**src/rtl/even_parity_serial_rx.sv**
```systemverilog
// Even-parity serial frame receiver: start, DATA_W bits LSB first,
// parity, stop. Bit timing from an external bit_en strobe.
module even_parity_serial_rx #(
  parameter int DATA_W = 8,
  parameter int CNT_W  = 8
) (
  input  logic              clk,
  input  logic              rst,
  input  logic              bit_en,
  input  logic              rx_in,
  output logic [DATA_W-1:0] data_out,
  output logic              data_valid,
  output logic              parity_err,
  output logic              frame_err,
  output logic              busy,
  output logic [CNT_W-1:0]  err_cnt
);

  typedef enum logic [1:0] {
    IDLE,
    DATA,
    PARITY,
    STOP
  } state_t;

  localparam int BC_W = $clog2(DATA_W + 1);

  state_t            state_q, state_d;
  logic [BC_W-1:0]   bcnt_q, bcnt_d;
  logic [DATA_W-1:0] sh_q, sh_d;
  logic [DATA_W-1:0] dout_q, dout_d;
  logic              par_q, par_d;
  logic              dv_q, dv_d;
  logic              perr_q, perr_d;
  logic              ferr_q, ferr_d;
  logic [CNT_W-1:0]  ecnt_q, ecnt_d;

  always_comb begin
    state_d = state_q;
    bcnt_d  = bcnt_q;
    sh_d    = sh_q;
    dout_d  = dout_q;
    par_d   = par_q;
    dv_d    = 1'b0;
    perr_d  = perr_q;
    ferr_d  = ferr_q;
    ecnt_d  = ecnt_q;
    if (bit_en) begin
      unique case (state_q)
        IDLE: begin
          if (!rx_in) begin
            state_d = DATA;
            bcnt_d  = '0;
            par_d   = 1'b0;
          end
        end
        DATA: begin
          // Right shift so the first (LSB) bit lands at bit 0.
          sh_d = sh_q >> 1;
          sh_d[DATA_W-1] = rx_in;
          par_d  = par_q ^ rx_in;
          bcnt_d = bcnt_q + BC_W'(1);
          if (bcnt_q == BC_W'(DATA_W - 1)) begin
            state_d = PARITY;
          end
        end
        PARITY: begin
          par_d   = par_q ^ rx_in;
          state_d = STOP;
        end
        STOP: begin
          dout_d  = sh_q;
          perr_d  = par_q;
          ferr_d  = ~rx_in;
          dv_d    = 1'b1;
          state_d = IDLE;
          if ((par_q | ~rx_in) && (ecnt_q != '1)) begin
            ecnt_d = ecnt_q + CNT_W'(1);
          end
        end
        default: state_d = IDLE;
      endcase
    end
  end

  always_ff @(posedge clk) begin
    if (rst) begin
      state_q <= IDLE;
      bcnt_q  <= '0;
      sh_q    <= '0;
      dout_q  <= '0;
      par_q   <= 1'b0;
      dv_q    <= 1'b0;
      perr_q  <= 1'b0;
      ferr_q  <= 1'b0;
      ecnt_q  <= '0;
    end else begin
      state_q <= state_d;
      bcnt_q  <= bcnt_d;
      sh_q    <= sh_d;
      dout_q  <= dout_d;
      par_q   <= par_d;
      dv_q    <= dv_d;
      perr_q  <= perr_d;
      ferr_q  <= ferr_d;
      ecnt_q  <= ecnt_d;
    end
  end

  assign data_out   = dout_q;
  assign data_valid = dv_q;
  assign parity_err = perr_q;
  assign frame_err  = ferr_q;
  assign busy       = (state_q != IDLE);
  assign err_cnt    = ecnt_q;

endmodule

```
**config.mk**
```make
export PLATFORM = asap7
export DESIGN_NAME = even_parity_serial_rx
export DESIGN_NICKNAME = d
export VERILOG_FILES = /design/src/rtl/even_parity_serial_rx.sv
export SDC_FILE = /design/constraint.sdc
export NUM_CORES = 1
export LEC_CHECK = 0
export BUFFER_PORTS_ARGS = -buffer_cell BUFx2_ASAP7_75t_R
export CAP_MARGIN = 30
export CORE_ASPECT_RATIO = 0.6
export CORE_MARGIN = 1
export CORE_UTILIZATION = 45
export CORNER = BC
export CTS_BUF_LIST = BUFx8_ASAP7_75t_R
export DETAILED_ROUTE_END_ITERATION = 6
export PLACE_DENSITY = 0.72
export SYNTH_ARGS = -nofsm -noshare
export SYNTH_HDL_FRONTEND = slang
export SYNTH_SLANG_ARGS = --single-unit
```
**constraint.sdc**
```tcl
# times in ps, capacitances in fF
create_clock -name clk -period 230 [get_ports clk]
set_input_delay 0 -clock clk [delete_from_list [all_inputs] [get_ports clk]]
set_output_delay 0 -clock clk [all_outputs]
set_load 2 [all_outputs]
```
**asap7_excerpts/config.mk**
```make
# From asap7/config.mk (excerpt)
# A value set with ?= is a default, which the design's own settings replace.
export DONT_USE_CELLS          = *x1p*_ASAP7* *xp*_ASAP7*
export DONT_USE_CELLS          += SDF* ICG*
export IO_PLACER_H             ?= M4
export IO_PLACER_V             ?= M5
export MIN_ROUTING_LAYER       ?= M2
export MIN_CLK_ROUTING_LAYER   ?= M4
export MAX_ROUTING_LAYER       ?= M7
```
**asap7_excerpts/tech.lef**
```lef
# From asap7/lef/asap7_tech_1x_201209.lef (excerpt)
LAYER M1
  TYPE ROUTING ;
  DIRECTION VERTICAL ;
  PITCH 0.036 ;
  WIDTH 0.018 ;
END M1
LAYER M2
  TYPE ROUTING ;
  DIRECTION HORIZONTAL ;
  WIDTH 0.018 ;
  PITCH 0.045 0.036 ;
END M2
LAYER M3
  TYPE ROUTING ;
  DIRECTION VERTICAL ;
  PITCH 0.036 ;
  WIDTH 0.018 ;
END M3
LAYER M4
  TYPE ROUTING ;
  DIRECTION HORIZONTAL ;
  PITCH 0.048 ;
  WIDTH 0.024 ;
END M4
LAYER M5
  TYPE ROUTING ;
  DIRECTION VERTICAL ;
  PITCH 0.048 ;
  WIDTH 0.024 ;
END M5
LAYER M6
  TYPE ROUTING ;
  DIRECTION HORIZONTAL ;
  PITCH 0.064 ;
  WIDTH 0.032 ;
END M6
LAYER M7
  TYPE ROUTING ;
  DIRECTION VERTICAL ;
  PITCH 0.064 ;
  WIDTH 0.032 ;
  TYPE ROUTING ;
  DIRECTION VERTICAL ;
END M7
# From asap7/lef/asap7sc7p5t_28_R_1x_220121a.lef (excerpt)
SITE asap7sc7p5t
  CLASS CORE ;
  SIZE 0.054 BY 0.270 ;
END asap7sc7p5t
```
**asap7_excerpts/setRC.tcl**
```tcl
# From asap7/setRC.tcl (excerpt)
# Resistance in kohm and capacitance in fF, per um of wire. Final timing uses extracted values instead.
set_layer_rc -layer M2 -resistance 4.62311E-02 -capacitance 1.84542E-01
set_layer_rc -layer M3 -resistance 3.63251E-02 -capacitance 1.53955E-01
set_layer_rc -layer M4 -resistance 2.03083E-02 -capacitance 1.89434E-01
set_layer_rc -layer M5 -resistance 1.93005E-02 -capacitance 1.71593E-01
set_layer_rc -layer M6 -resistance 1.18619E-02 -capacitance 1.76146E-01
set_layer_rc -layer M7 -resistance 1.25311E-02 -capacitance 1.47030E-01
set_wire_rc -signal -resistance 3.23151E-02 -capacitance 1.73323E-01
set_wire_rc -clock -resistance 5.13971E-02 -capacitance 1.44549E-01
```
**asap7_excerpts/cells.lib**
```liberty
/* Parts of the Liberty data used for synthesis and timing (excerpt, values as in the source).
   Cells: for some kinds of gate, the type with the most total area after synthesis (run 1). Some
   cells of the worst setup path after synthesis (run 1) are included. Delay tables are given for
   some arcs of that path. Units and nominal conditions, the same in each file, are given once.
   Everything else is left out. */
/* asap7/lib/NLDM/asap7sc7p5t_OA_RVT_FF_nldm_211120.lib.gz */
library (asap7sc7p5t_OA_RVT_FF_nldm_211120) {
  delay_model : table_lookup;
  capacitive_load_unit (1,ff);
  leakage_power_unit : "1pW";
  time_unit : "1ps";
  voltage_unit : "1V";
  input_threshold_pct_fall : 50;
  input_threshold_pct_rise : 50;
  nom_temperature : 0;
  nom_voltage : 0.77;
  output_threshold_pct_fall : 50;
  output_threshold_pct_rise : 50;
  slew_lower_threshold_pct_fall : 10;
  slew_lower_threshold_pct_rise : 10;
  slew_upper_threshold_pct_fall : 90;
  slew_upper_threshold_pct_rise : 90;
  operating_conditions (PVT_0P77V_0C) {
    process : 1;
    temperature : 0;
    voltage : 0.77;
  }
  cell (OA211x2_ASAP7_75t_R) {
    area : 0.11664;
    leakage_power () {
      value : 109.87;
    }
    pin (Y) {
      direction : output;
      function : "(A1 * B * C) + (A2 * B * C)";
      max_capacitance : 92.16;
    }
    pin (A1) {
      direction : input;
      capacitance : 0.541166;
      rise_capacitance : 0.536639;
      fall_capacitance : 0.541166;
    }
    pin (A2) {
      direction : input;
      capacitance : 0.570419;
      rise_capacitance : 0.570067;
      fall_capacitance : 0.570419;
    }
    pin (B) {
      direction : input;
      capacitance : 0.437017;
      rise_capacitance : 0.437017;
      fall_capacitance : 0.430291;
    }
    pin (C) {
      direction : input;
      capacitance : 0.447261;
      rise_capacitance : 0.447261;
      fall_capacitance : 0.439142;
    }
  }
}
/* asap7/lib/NLDM/asap7sc7p5t_SIMPLE_RVT_FF_nldm_211120.lib.gz */
library (asap7sc7p5t_SIMPLE_RVT_FF_nldm_250407) {
  lu_table_template (delay_template_7x7) {
    variable_1 : input_net_transition;
    variable_2 : total_output_net_capacitance;
  }
  cell (AND3x2_ASAP7_75t_R) {
    area : 0.10206;
    pin (Y) {
      direction : output;
      function : "(A * B * C)";
      max_capacitance : 92.16;
      timing () {
        related_pin : "C";
        timing_sense : positive_unate;
        timing_type : combinational;
        cell_fall (delay_template_7x7) {
          index_1 ("5, 10, 20, 40, 80, 160, 320");
          index_2 ("1.44, 2.88, 5.76, 11.52, 23.04, 46.08, 92.16");
          values ( \
            "13.1338, 15.2737, 18.9831, 25.8619, 39.3369, 66.1437, 119.701", \
            "14.8486, 16.9892, 20.7051, 27.597, 41.0761, 67.8715, 121.439", \
            "18.0464, 20.1897, 23.9197, 30.8126, 44.3059, 71.1028, 124.669", \
            "22.7813, 25.0381, 28.8488, 35.7836, 49.2704, 76.087, 129.62", \
            "29.2382, 31.6785, 35.6239, 42.6139, 56.1189, 82.9389, 136.463", \
            "38.1421, 40.8227, 45.052, 52.2219, 65.726, 92.5323, 146.102", \
            "50.6687, 53.7631, 58.4701, 65.9561, 79.6045, 106.368, 159.931" \
          );
        }
      }
    }
    pin (A) {
      direction : input;
      capacitance : 0.654126;
      rise_capacitance : 0.653265;
      fall_capacitance : 0.654126;
    }
    pin (B) {
      direction : input;
      capacitance : 0.612335;
      rise_capacitance : 0.612335;
      fall_capacitance : 0.60135;
    }
    pin (C) {
      direction : input;
      capacitance : 0.645518;
      rise_capacitance : 0.645518;
      fall_capacitance : 0.633676;
    }
  }
  cell (NAND2x1_ASAP7_75t_R) {
    area : 0.08748;
    cell_leakage_power : 73.0228;
    leakage_power () {
      value : 73.0228;
    }
    pin (Y) {
      direction : output;
      function : "(!A) + (!B)";
      max_capacitance : 46.08;
    }
    pin (A) {
      direction : input;
      capacitance : 1.07898;
      rise_capacitance : 1.07898;
      fall_capacitance : 1.04531;
    }
    pin (B) {
      direction : input;
      capacitance : 1.08055;
      rise_capacitance : 1.07894;
      fall_capacitance : 1.08055;
    }
  }
  cell (OR4x1_ASAP7_75t_R) {
    area : 0.10206;
    pin (Y) {
      direction : output;
      function : "(A) + (B) + (C) + (D)";
      max_capacitance : 46.08;
      timing () {
        related_pin : "B";
        timing_sense : positive_unate;
        timing_type : combinational;
        cell_fall (delay_template_7x7) {
          index_1 ("5, 10, 20, 40, 80, 160, 320");
          index_2 ("0.72, 1.44, 2.88, 5.76, 11.52, 23.04, 46.08");
          values ( \
            "23.7375, 26.6206, 31.3224, 39.2383, 53.3601, 80.29, 133.599", \
            "24.6858, 27.5613, 32.2623, 40.1823, 54.3012, 81.2437, 134.549", \
            "26.8262, 29.6945, 34.3977, 42.3257, 56.4516, 83.3903, 136.705", \
            "30.6761, 33.656, 38.4304, 46.4657, 60.6175, 87.5741, 140.866", \
            "36.7553, 39.7957, 44.6894, 52.8877, 67.3359, 94.4555, 147.783", \
            "47.0093, 50.2154, 55.2873, 63.6032, 78.1147, 105.36, 159.013", \
            "63.9752, 67.4709, 72.9623, 81.5975, 96.3486, 123.581, 177.147" \
          );
        }
      }
    }
    pin (A) {
      direction : input;
      capacitance : 0.65693;
      rise_capacitance : 0.65693;
      fall_capacitance : 0.65538;
    }
    pin (B) {
      direction : input;
      capacitance : 0.613645;
      rise_capacitance : 0.602144;
      fall_capacitance : 0.613645;
    }
    pin (C) {
      direction : input;
      capacitance : 0.612334;
      rise_capacitance : 0.599666;
      fall_capacitance : 0.612334;
    }
    pin (D) {
      direction : input;
      capacitance : 0.630443;
      rise_capacitance : 0.61667;
      fall_capacitance : 0.630443;
    }
  }
}
/* asap7/lib/NLDM/asap7sc7p5t_SEQ_RVT_FF_nldm_220123.lib */
library (asap7sc7p5t_SEQ_RVT_FF_nldm_220123) {
  lu_table_template (delay_template_7x7) {
    variable_1 : input_net_transition;
    variable_2 : total_output_net_capacitance;
  }
  cell (DFFHQNx1_ASAP7_75t_R) {
    area : 0.2916;
    leakage_power () {
      value : 150.698;
    }
    pin (QN) {
      direction : output;
      function : "IQN";
      max_capacitance : 46.08;
      timing () {
        related_pin : "CLK";
        timing_sense : non_unate;
        timing_type : rising_edge;
        cell_fall (delay_template_7x7) {
          index_1 ("5, 10, 20, 40, 80, 160, 320");
          index_2 ("0.72, 1.44, 2.88, 5.76, 11.52, 23.04, 46.08");
          values ( \
            "32.221, 35.789, 41.5655, 50.4255, 65.2031, 92.4605, 145.878", \
            "33.746, 37.3171, 43.095, 51.954, 66.7169, 93.9906, 147.409", \
            "36.461, 40.0331, 45.8049, 54.6668, 69.46, 96.7046, 150.123", \
            "40.3932, 43.9543, 49.7248, 58.5865, 73.3693, 100.627, 154.045", \
            "45.564, 49.1282, 54.8955, 63.7651, 78.5317, 105.809, 159.231", \
            "52.3004, 55.8437, 61.6145, 70.4879, 85.2735, 112.537, 165.966", \
            "60.604, 64.1543, 69.9242, 78.7897, 93.5819, 120.861, 174.31" \
          );
        }
      }
    }
    pin (CLK) {
      direction : input;
      capacitance : 0.52201;
      rise_capacitance : 0.517449;
      fall_capacitance : 0.52201;
    }
    pin (D) {
      direction : input;
      capacitance : 0.62135;
      rise_capacitance : 0.62135;
      fall_capacitance : 0.619256;
    }
    ff (IQN,IQNN) {
      clocked_on : "CLK";
      next_state : "!D";
    }
  }
}
```
Word-level counts from Yosys, hierarchy flattened. Cells that the tools add are included.

Output and inout bits: 20. Bits in writable memories: 0. Register bits after elaboration: 34. Memories kept: 0. Bits of input ports: 4. Latch bits: 0. Bits in read-only memories: 0. Logic and storage cells: 43.

Equal/unequal tests: 7. Magnitude comparators: 0. Reduce and logical (&&, ||, !) cells: 13. Shifts and indexed selects: 0. Muxes and demuxes: 8. Add/subtract/negate cells: 2. Multiply operators: 0. Bitwise logic cells: 4. Div/mod/pow operators: 0.

Operators with widths (count): 3-bit AND reduction (4); 8-bit by 1-bit adder with 8-bit output, second input constant (1); 8-bit != test, second input constant (1); 2-bit case mux with 4 select lines (1); 4-bit case mux with 2 select lines (1); 2-bit nonzero test (3); 4-bit by 1-bit adder with 4-bit output, second input constant (1); 2-bit == test, second input constant (2); 4-bit by 3-bit == test with 1-bit output, second input constant (1); 2-bit 2-to-1 mux (2); 4-bit 2-to-1 mux (1); 2-bit != test, second input constant (2); 2-bit AND reduction (2); 2-bit OR reduction (2); 2-bit by 1-bit == test with 1-bit output, second input constant (1); 2-bit logical NOT (1); 1-bit 2-to-1 mux (2); 1-bit NOT (2); 1-bit case mux with 2 select lines (1); 1-bit logical AND (1); 1-bit bitwise OR (1); 1-bit XOR (1).

Logic depth before layout (Yosys ltp). Gate-level depths: netlist (run 1).

Depth after elaboration: 4. Depth in mapped cells: 7. Mapped depth without buffers: 4.

Worst setup path after synthesis (run 1). No wires, ideal clock.

Path type: flip-flop to flip-flop. Start point: register ecnt_q[1] (netlist: err_cnt[1]). End point: register ecnt_q[5] (netlist: err_cnt[5]). Buffers on the path: 0. Library setup time: 5.6 ps. Slack: 61.8 ps. Cell stages (with the launch flop): 5. Period minus slack after synthesis: 168.2 ps. Data required time: 224.4 ps. Data arrival time: 162.6 ps. Path through: DFFHQNx1 > OR4x1 > OR5x1 > OR4x1 > AND3x2.

Word-level cells in the longest chain between the ends: 3. Elaborated cells between the ends (all ways): 4. Those cells by class: add/sub (1); eq/ne (1); reduce/logical (2).

Ends and longest elaborated chain: start, declared (RTL line 36) `logic [CNT_W-1:0] ecnt_q, ecnt_d;`; start signal, assigned (RTL line 106) `ecnt_q <= ecnt_d;`; branches (longest 3 deep; another with 8-bit by 1-bit adder with 8-bit output).

Several ways; the timed one is not identified. A chain may end at the register's enable or synchronous reset.

Worst setup path in the final report (run 1). Ends and elaborated chain as after synthesis.

The excerpt's cells in the synthesized netlist (run 1).
Cells by type: DFFHQNx1 (count 34, area of all instances 9.914 um2); OA211x2 (count 24, area of all instances 2.799 um2); NAND2x1 (count 27, area of all instances 2.362 um2); OR4x1 (count 6, area of all instances 0.612 um2); AND3x2 (count 1, area of all instances 0.102 um2); types not in the excerpt (21) (count 98, area of all instances 7.961 um2); total (count 190, area of all instances 23.751 um2).

Cell delays on the worst setup path before layout (run 1). No wires, ideal clock.

Path type: flip-flop to flip-flop. Clock arrival at the launching flip-flop: 0.0 ps.

Arc by arc: DFFHQNx1 (timing arc CLK to QN, transitions rise to fall, slew at the input 0.0 ps, fanout 6, output load 5.04 fF, cell delay 46.7 ps, output arrival 46.7 ps); OR4x1 (timing arc B to Y, transitions fall to fall, slew at the input 34.9 ps, fanout 2, output load 1.65 fF, cell delay 33.3 ps, output arrival 80.0 ps); OR5x1 (timing arc E to Y, transitions fall to fall, slew at the input 15.2 ps, fanout 4, output load 2.85 fF, cell delay 41.3 ps, output arrival 121.3 ps); OR4x1 (timing arc C to Y, transitions fall to fall, slew at the input 22.4 ps, fanout 1, output load 0.63 fF, cell delay 27.7 ps, output arrival 149.0 ps); AND3x2 (timing arc C to Y, transitions fall to fall, slew at the input 9.7 ps, fanout 1, output load 0.62 fF, cell delay 13.5 ps, output arrival 162.6 ps).

Data arrival time: 162.6 ps. Data required time: 224.4 ps. Slack: 61.8 ps.

==> impl_metrics.env, run 1 <==
export IMPL_status="finished, final reports clean"
export IMPL_cts_setup_buffers=0
export IMPL_worstMarginPinSlew_ps=135.2
export IMPL_place_inst=244
export IMPL_seqPwrFrac=0.500
export IMPL_core_area_um2=50.45
export IMPL_wl_um=408
export IMPL_firstDrtPassIters=3
export IMPL_tns_ps=0
export IMPL_r2r_end="err_cnt[5]$_SDFFE_PP0P_"
export IMPL_ys_seq_area_frac=0.4174
export IMPL_slew_violations=0
export IMPL_avgRoutedWirePerCell_um=1.594
export IMPL_arrival_ps=207
export IMPL_ant_nets=0
export IMPL_holdPathStages=4
export IMPL_path_clk_slew_ps=12
export IMPL_grt_max_degree=33
export IMPL_fin_crit_sh=0.7528
export IMPL_clk_path_buf_depth=2
export IMPL_hold_end="par_q$_SDFFE_PP0P_"
export IMPL_yosys_warnings=1
export IMPL_syn_inst=190
export IMPL_worstPathRequired_ps=264
export IMPL_fin_util=0.5405
export IMPL_portBuffers=23
export IMPL_seq_area_um2=9.914
export IMPL_row_count=20
export IMPL_fp_dieW_um=11.38
export IMPL_fill_cells=272
export IMPL_rr_startpoint="err_cnt[1]$_SDFFE_PP0P_"
export IMPL_drt_iter0_drc=45
export IMPL_ff2ff_setup_slack_ps=57
export IMPL_path_max_fanout=6
export IMPL_switching_share=0.2245
export IMPL_worstSetupStartpointType="flop"
export IMPL_synth_distinct_cells=26
export IMPL_gp_congestion=0.5157
export IMPL_endpoint_kind="flop"
export IMPL_floorplan_initialDensity=0.4708
export IMPL_syn_nets=194
export IMPL_numCtsBuffers=5
export IMPL_worstSkewPairLatency_ps=36
export IMPL_multi_input_area_um2=11.39
export IMPL_grt_pass1_vias=1521
export IMPL_clock_sinks=34
export IMPL_cts_root_buf="BUFx8"
export IMPL_dp_hpwl_um=292.7
export IMPL_reg2regPathDepth=4
export IMPL_drv_cap=0
export IMPL_power_frac_comb=0.060
export IMPL_p_leak_uw=0.01798
export IMPL_syn_area_um2=23.75
export IMPL_syn_area_per_cell_um2=0.1250
export IMPL_cts_resized=0
export IMPL_postCtsHoldBufs=4
export IMPL_min_path_type="in -> reg"
export IMPL_rsz0062_at_grt="false"
export IMPL_ys_ff_latch=34
export IMPL_powerDensity_nw_per_um2=17180
export IMPL_area_growth_pct=14.79
export IMPL_internal_power_uw=363.2
export IMPL_drc=0
export IMPL_vdd_drop_max_mv=5.649
export IMPL_hold_start="bit_en"
export IMPL_crit_type="reg -> reg"
export IMPL_p_sw_uw=105.1
export IMPL_stdcell_count=256
export IMPL_vias=1707
export IMPL_die_area_um2=86.79
export IMPL_fmax_mhz=5776
export IMPL_clkPwrFrac=0.440
export IMPL_setup_violations=0
export IMPL_io_pin_count=24
export IMPL_relSlewSlack=0.5776
export IMPL_finalClockSkew_ps=1.671
export IMPL_htreeDepth=2
export IMPL_grt_pass1_wl_um=656
export IMPL_grt_ovfl_total=0
export IMPL_total_power_uw=468.3
export IMPL_drive_above_1_share=0.3611
export IMPL_viasPerCell=6.668
export IMPL_die_y_um=7.627
export IMPL_period_needed_ps=173.1
export IMPL_globalRouteTotalUtil=0.05917
export IMPL_cts_tree="built"
export IMPL_diodes=0
export IMPL_finalHoldViolCount=0
export IMPL_nNetsFinal=219
-- worst max-delay path, cell delays in order (launching register included) --
cell	delay [ps]
DFFHQNx1	51
OR4x1	35
OR5x1	43
OR4x1	29
AND3x2	14
-- worst max-delay path by stage --
stage                                  startpoint                       to  slack [ps]
after floorplan           err_cnt[1]$_SDFFE_PP0P_  err_cnt[5]$_SDFFE_PP0P_          62
after global routing      state_q[0]$_SDFFE_PP0P_  err_cnt[7]$_SDFFE_PP0P_          52
after detailed placement  err_cnt[1]$_SDFFE_PP0P_  err_cnt[5]$_SDFFE_PP0P_          53
final                     err_cnt[1]$_SDFFE_PP0P_  err_cnt[5]$_SDFFE_PP0P_          57
after CTS                 err_cnt[1]$_SDFFE_PP0P_  err_cnt[5]$_SDFFE_PP0P_          57
after global placement    err_cnt[1]$_SDFFE_PP0P_  err_cnt[5]$_SDFFE_PP0P_          55
-- power by group through the flow --
stage	registers, uW	logic, uW	clock network [uW]
final	234	28.0	206
after global routing	234	29.2	216
after CTS	234	28.0	207
after detailed placement	241	26.7	0
after global placement	241	26.6	0
after floorplan	239	26.0	0
-- synthesized netlist by cell type --
cell type,number,area [um^2]
AND3x1,7,0.6124
INVx1,28,1.225
NOR2x1,8,0.6998
OR2x2,2,0.1750
AND2x4,1,0.1458
OA211x2,24,2.799
AO32x1,1,0.1166
AO21x1,6,0.5249
AOI21x1,2,0.2333
BUFx2,6,0.4374
AO31x2,1,0.2333
OAI21x1,5,0.5832
OR4x1,6,0.6124
BUFx3,3,0.2624
DFFHQNx1,34,9.914
AND4x1,2,0.2041
AND2x2,5,0.4374
AND3x2,1,0.1021
INVx3,2,0.1458
BUFx4f,2,0.2333
OR3x1,9,0.7873
OA21x2,4,0.4082
AND5x1,1,0.1166
OR5x1,2,0.2333
NAND2x1,27,2.362
BUFx6f,1,0.1458
-- area by class of cell --
type,instances,share of cell area
multi-input combinational,114,0.4176
timing repair buffer,30,0.08182
inverter,30,0.05027
clock inverter,2,0.005348
clock buffer,6,0.03850
sequential,34,0.3636
tap,40,0.04278
-- flip-flops by register name (all words and copies together) (netlist names) --
register and count:
frame_err 1, data_valid 1, data_out 8, state_q 2, err_cnt 8, sh_q 8, parity_err 1, bcnt_q 4
par_q 1
-- cells in the final DEF (no fill, tap or decap), drive strengths merged --
cell type / synthesis / final
AO21: 6 / 6
OAI21: 5 / 5
OA21: 4 / 4
AND5: 1 / 1
AO32: 1 / 1
AND2: 6 / 6
BUF: 12 / 36
OR2: 2 / 2
INV: 30 / 32
OR3: 9 / 9
NOR2: 8 / 8
AO31: 1 / 1
OA211: 24 / 24
AOI21: 2 / 2
OR4: 6 / 6
DFFHQN: 34 / 34
AND3: 8 / 8
AND4: 2 / 2
OR5: 2 / 2
NAND2: 27 / 27
-- cell families after synthesis --
kind of cell	share of synthesized area
AOI/OAI and AO/OA	0.2063
DFF	0.4174
and+or+nand+nor	0.2732
buffers and inverters	0.1031
-- layer usage --
layer / track usage / wire, um / up-vias
M3: 0.09084 / 165 / 93
M1: - / - / 689
M2: 0.1568 / 188 / 904
M4: 0.02750 / 42 / 21
M7: 0 / 0 / -
M6: 0 / 0 / 0
M5: 0.01978 / 12 / 0
-- stage by stage --
stage,area (um^2),worst slack [ps],hold WS [ps]
3_3_place_gp,25.78,54.81,12.38
3_5_place_dp,25.78,52.70,12.43
6_report,27.26,56.86,4.560
4_1_cts,27.26,57.39,3.835
5_1_grt,27.26,52.49,5.672
2_1_floorplan,23.75,61.84,-5.266
Note: power is estimated with default switching activity, not from simulation.
==> run 2: changes to the inputs <==
clock period = 180 ps   (was 230 ps; I/O delays follow)
==> run 2 against run 1 <==
First-iteration DRC count increased by 71%. Cell count increased by 2.3%. Maximum frequency increased by 5.0%. Clock skew decreased by 0.15 ps. Combinational power increased by 36%. Final area increased by 2.4%. Routed wire length decreased by 4.2%. Register-to-register slack got worse by 42 ps. Via count decreased by 2.1%. Critical path depth unchanged. Die area unchanged. Sequential power increased by 27%. Critical endpoint unchanged.
==> impl_metrics.env, run 2 (synthesized netlist as in run 1, its figures left out) <==
export IMPL_die_y_um=7.627
export IMPL_vias=1671
export IMPL_htreeDepth=2
export IMPL_period_needed_ps=165.0
export IMPL_final_cell_mix="DFFHQNx1 (34), INVx1 (28), NAND2x1 (27), BUFx2 (27), OA211x2 (24)"
export IMPL_p_leak_uw=0.01895
export IMPL_core_area_um2=50.45
export IMPL_floorplan_initialDensity=0.4708
export IMPL_path_clk_slew_ps=12
export IMPL_row_count=20
export IMPL_rsz0062_at_grt="false"
export IMPL_cts_setup_buffers=0
export IMPL_finalInstanceArea_um2=27.91
export IMPL_gp_congestion=0.5285
export IMPL_path_max_fanout=4
export IMPL_cts_resized=0
export IMPL_rr_startpoint="err_cnt[2]$_SDFFE_PP0P_"
export IMPL_grt_ovfl_total=0
export IMPL_ant_nets=0
export IMPL_fmax_mhz=6062
export IMPL_slew_violations=0
export IMPL_powerDensity_nw_per_um2=21520
export IMPL_worstSetupStartpointType="flop"
export IMPL_mostFrequentLayoutCell="DFFHQNx1"
export IMPL_critPathLaunch="err_cnt[2]$_SDFFE_PP0P_"
export IMPL_grt_pass1_wl_um=640
export IMPL_drt_iter0_drc=77
export IMPL_stdcell_count=262
export IMPL_drv_cap=0
export IMPL_endpoint_kind="flop"
export IMPL_min_path_type="in -> reg"
export IMPL_grt_pass1_vias=1459
export IMPL_nNetsFinal=225
export IMPL_dp_hpwl_um=288.6
export IMPL_grt_max_degree=22
export IMPL_io_pin_count=24
export IMPL_place_inst=250
export IMPL_fp_dieW_um=11.38
export IMPL_relSlewSlack=0.8098
export IMPL_wl_um=391
export IMPL_crit_type="reg -> reg"
export IMPL_worstMarginPinSlew_ps=60.85
export IMPL_arrival_ps=196
export IMPL_globalRouteTotalUtil=0.05845
export IMPL_fin_crit_sh=0.9164
export IMPL_area_growth_pct=17.49
export IMPL_tns_ps=0
export IMPL_firstDrtPassIters=2
export IMPL_viasPerCell=6.378
export IMPL_cts_tree="built"
export IMPL_drive_above_1_share=0.3784
export IMPL_worstPathRequired_ps=211
export IMPL_clock_sinks=34
export IMPL_drc=0
export IMPL_worstSkewPairLatency_ps=36
export IMPL_avgRoutedWirePerCell_um=1.492
export IMPL_numCtsBuffers=5
export IMPL_diodes=0
export IMPL_placed_area_um2=26.42
export IMPL_hold_start="rx_in"
export IMPL_die_area_um2=86.79
export IMPL_postCtsHoldBufs=4
export IMPL_cts_root_buf="BUFx8"
export IMPL_status="finished, final reports clean"
export IMPL_finalClockSkew_ps=1.526
export IMPL_setup_violations=0
export IMPL_portBuffers=23
export IMPL_vdd_drop_max_mv=8.480
export IMPL_finalHoldViolCount=0
export IMPL_clk_path_buf_depth=2
==> run 2: changes by cell type in the layout (fill, tap and decap cells not counted), sizes merged <==
| cell | change |
|---|---|
| BUF | +6 |
==> run 2: final timing paths <==
kind / end / slack [ps] / cells past startpoint
worst max-delay path: err_cnt[5]$_SDFFE_PP0P_ / 15 / 4
worst max register to register: err_cnt[5]$_SDFFE_PP0P_ / 15 / 4
worst min-delay path: bcnt_q[1]$_SDFFE_PP0P_ / 3 / 4
worst min register to register: bcnt_q[3]$_SDFFE_PP0P_ / 51 / 2
==> run 2: metal layers <==
| metal | GRT usage | routed length, um |
|---|---|---|
| M3 | 0.08571 | 144 |
| M2 | 0.1565 | 189 |
| M7 | 0 | 0 |
| M5 | 0.01780 | 11 |
| M4 | 0.03177 | 45 |
| M6 | 0 | 0 |
==> run 2: per-stage QoR <==
stage               power, uW    util  hold slack [ps]  worst slack, ps
floorplan               338.8       -           -5.266            11.84
CTS                     601.9  0.5532            3.122            16.83
finish                  600.6  0.5532            3.225            15.05
global placement        343.5  0.5237            13.04            19.33
detailed placement      343.6  0.5237            12.62            18.82
global route            613.0  0.5532            3.754            12.53
==> run 2: power by group <==
part	total (uW)	switching, uW	internal [uW]
logic	38.2	21.2	17.0
registers	298	5.69	293
clock network	264	109	156
==> run 2: layout make-up <==
type	instances	area, um^2
repair buffers	36	2.872
inverters	30	1.371
flip-flops and latches	34	9.914
clock buffers	6	1.050
clock inverters	2	0.1458
well taps	40	1.166
multi-input cells	114	11.39
fillers	245	22.54
==> run 2: worst max-delay path: stages (launching register included) <==
cell and delay [ps]:
DFFHQNx1 41, OR4x1 33, OR5x1 43, OR4x1 29
AND3x2 14
==> run 3: changes to the inputs <==
CTS_BUF_LIST = BUFx16f_ASAP7_75t_R   (was BUFx8_ASAP7_75t_R)
==> run 3 against run 2 <==
Sequential cell count unchanged. Core utilization grew 1.4 points. Clock skew up 0.58 ps. Combinational power is 1% lower. Clock-buffer cell count stayed put.
==> impl_metrics.env, run 3 (synthesized netlist as in run 1, its figures left out) <==
export IMPL_status="finished, final reports clean"
export IMPL_min_path_type="in -> reg"
export IMPL_clkPwrFrac=0.564
export IMPL_max_stage_delay_ps=43
export IMPL_cts_root_buf="BUFx16f"
export IMPL_row_count=20
export IMPL_dpl_worst_slack_ps=18.82
export IMPL_cp_common_cell="OR4x1"
export IMPL_drt_iter0_drc=67
export IMPL_mostFrequentLayoutCell="DFFHQNx1"
export IMPL_fin_util=0.5671
export IMPL_grt_pass1_wl_um=642
export IMPL_numCtsBuffers=5
export IMPL_setup_violations=0
export IMPL_htreeDepth=2
export IMPL_ff2ff_setup_slack_ps=16
export IMPL_core_area_um2=50.45
export IMPL_path_buf_inv=0
export IMPL_p_leak_uw=0.01985
export IMPL_tns_ps=0
export IMPL_rr_startpoint="err_cnt[2]$_SDFFE_PP0P_"
export IMPL_vdd_drop_max_mv=10.76
export IMPL_portBuffers=23
export IMPL_path_clk_slew_ps=8
export IMPL_grt_pass1_vias=1455
export IMPL_cts_tree="built"
export IMPL_reg2regPathDepth=4
export IMPL_die_area_um2=86.79
export IMPL_dp_hpwl_um=288.6
export IMPL_holdPathStages=4
export IMPL_hold_start="rst"
export IMPL_timing_final_ws_setup_ps=16.20
export IMPL_gp_congestion=0.5285
export IMPL_slew_violations=0
export IMPL_worstPathRequired_ps=206
export IMPL_crit_cells=4
export IMPL_period_needed_ps=163.8
export IMPL_globalRouteTotalUtil=0.05895
export IMPL_diodes=0
export IMPL_path_cells="OR4x1 -> OR5x1 -> OR4x1 -> AND3x2"
export IMPL_die_y_um=7.627
export IMPL_vias=1637
export IMPL_clock_sinks=34
export IMPL_drv_cap=0
export IMPL_switching_share=0.2042
export IMPL_fp_dieW_um=11.38
export IMPL_worstMarginPinSlew_ps=60.79
export IMPL_cts_setup_buffers=0
export IMPL_endpoint_kind="flop"
export IMPL_finalHoldViolCount=0
export IMPL_wl_um=392
export IMPL_io_pin_count=24
export IMPL_power_frac_comb=0.049
export IMPL_drive_above_1_share=0.3727
export IMPL_p_sw_uw=158.3
export IMPL_relSlewSlack=0.8100
export IMPL_seqPwrFrac=0.388
export IMPL_drc=0
export IMPL_nNetsFinal=223
export IMPL_stdcell_count=260
export IMPL_internal_power_uw=617.1
export IMPL_cp_top_family="simple AND/OR/NAND/NOR gates"
export IMPL_fmax_mhz=6105
export IMPL_place_inst=250
export IMPL_avgRoutedWirePerCell_um=1.508
export IMPL_powerDensity_nw_per_um2=27110
export IMPL_crit_type="reg -> reg"
export IMPL_rsz0062_at_grt="false"
export IMPL_viasPerCell=6.296
export IMPL_ant_nets=0
export IMPL_floorplan_initialDensity=0.4708
export IMPL_clk_path_buf_depth=2
export IMPL_finalClockSkew_ps=2.104
export IMPL_worstSetupStartpointType="flop"
export IMPL_firstDrtPassIters=3
export IMPL_fin_crit_sh=0.9100
export IMPL_r2r_end="err_cnt[5]$_SDFFE_PP0P_"
export IMPL_hold_end="bcnt_q[3]$_SDFFE_PP0P_"
export IMPL_path_max_fanout=4
export IMPL_final_cell_mix="DFFHQNx1 (34), INVx1 (28), NAND2x1 (27)"
export IMPL_worstSkewPairLatency_ps=31
export IMPL_grt_max_degree=22
export IMPL_area_growth_pct=20.44
export IMPL_arrival_ps=190
export IMPL_critPathSlowestCell="OR5x1"
export IMPL_grt_ovfl_total=0
[run 3: stage by stage]
step | instance area (um^2) | power [uW] | hold slack, ps
6_report | 28.61 | 775.4 | 2.559
2_1_floorplan | 23.75 | 338.8 | -5.266
3_5_place_dp | 26.42 | 343.6 | 12.62
3_3_place_gp | 26.42 | 343.5 | 13.04
4_1_cts | 28.61 | 777.1 | 1.663
5_1_grt | 28.61 | 787.5 | 2.692
[run 3: routing by layer]
metal	global-route usage	routed length, um	vias up
M1	-	-	697
M2	0.1531	186	828
M3	0.08864	148	97
M4	0.03319	48	15
M5	0.01929	9	0
M6	0	0	0
M7	0	0	-
[run 3: area by class of cell]
class	count	area (um^2)
clock inverters	2	0.1166
clock buffers	6	1.925
flip-flops and latches	34	9.914
repair buffers	34	2.726
well taps	40	1.166
fillers	245	21.84
inverters	30	1.371
multi-input cells	114	11.39
[run 3: power groups by stage]
stage | Combinational (uW) | Clock, uW | Sequential, uW
after floorplan | 33.2 | 0 | 306
after global placement | 36.4 | 0 | 307
after detailed placement | 36.5 | 0 | 307
after CTS | 37.7 | 439 | 301
after global routing | 39.5 | 448 | 300
final | 37.8 | 437 | 301
[run 3: what timing repair did]
item | CTS | global route
resized for setup | 0 | 0
hold buffers | 2 | 0
endpoints found under the hold margin | 3 | 0
[run 3: worst max path at each step]
stage	slack [ps]	from	end
2_1_floorplan	12	err_cnt[1]$_SDFFE_PP0P_	err_cnt[5]$_SDFFE_PP0P_
3_3_place_gp	19	err_cnt[2]$_SDFFE_PP0P_	err_cnt[5]$_SDFFE_PP0P_
3_5_place_dp	19	err_cnt[2]$_SDFFE_PP0P_	err_cnt[5]$_SDFFE_PP0P_
4_1_cts	17	err_cnt[2]$_SDFFE_PP0P_	err_cnt[5]$_SDFFE_PP0P_
5_1_grt	13	err_cnt[2]$_SDFFE_PP0P_	err_cnt[5]$_SDFFE_PP0P_
6_report	16	err_cnt[2]$_SDFFE_PP0P_	err_cnt[5]$_SDFFE_PP0P_
[run 3: worst register-to-register path, stage delays in order, from the launching register on]
cell,delay (ps)
DFFHQNx1,40
OR4x1,33
OR5x1,44
OR4x1,29
AND3x2,14
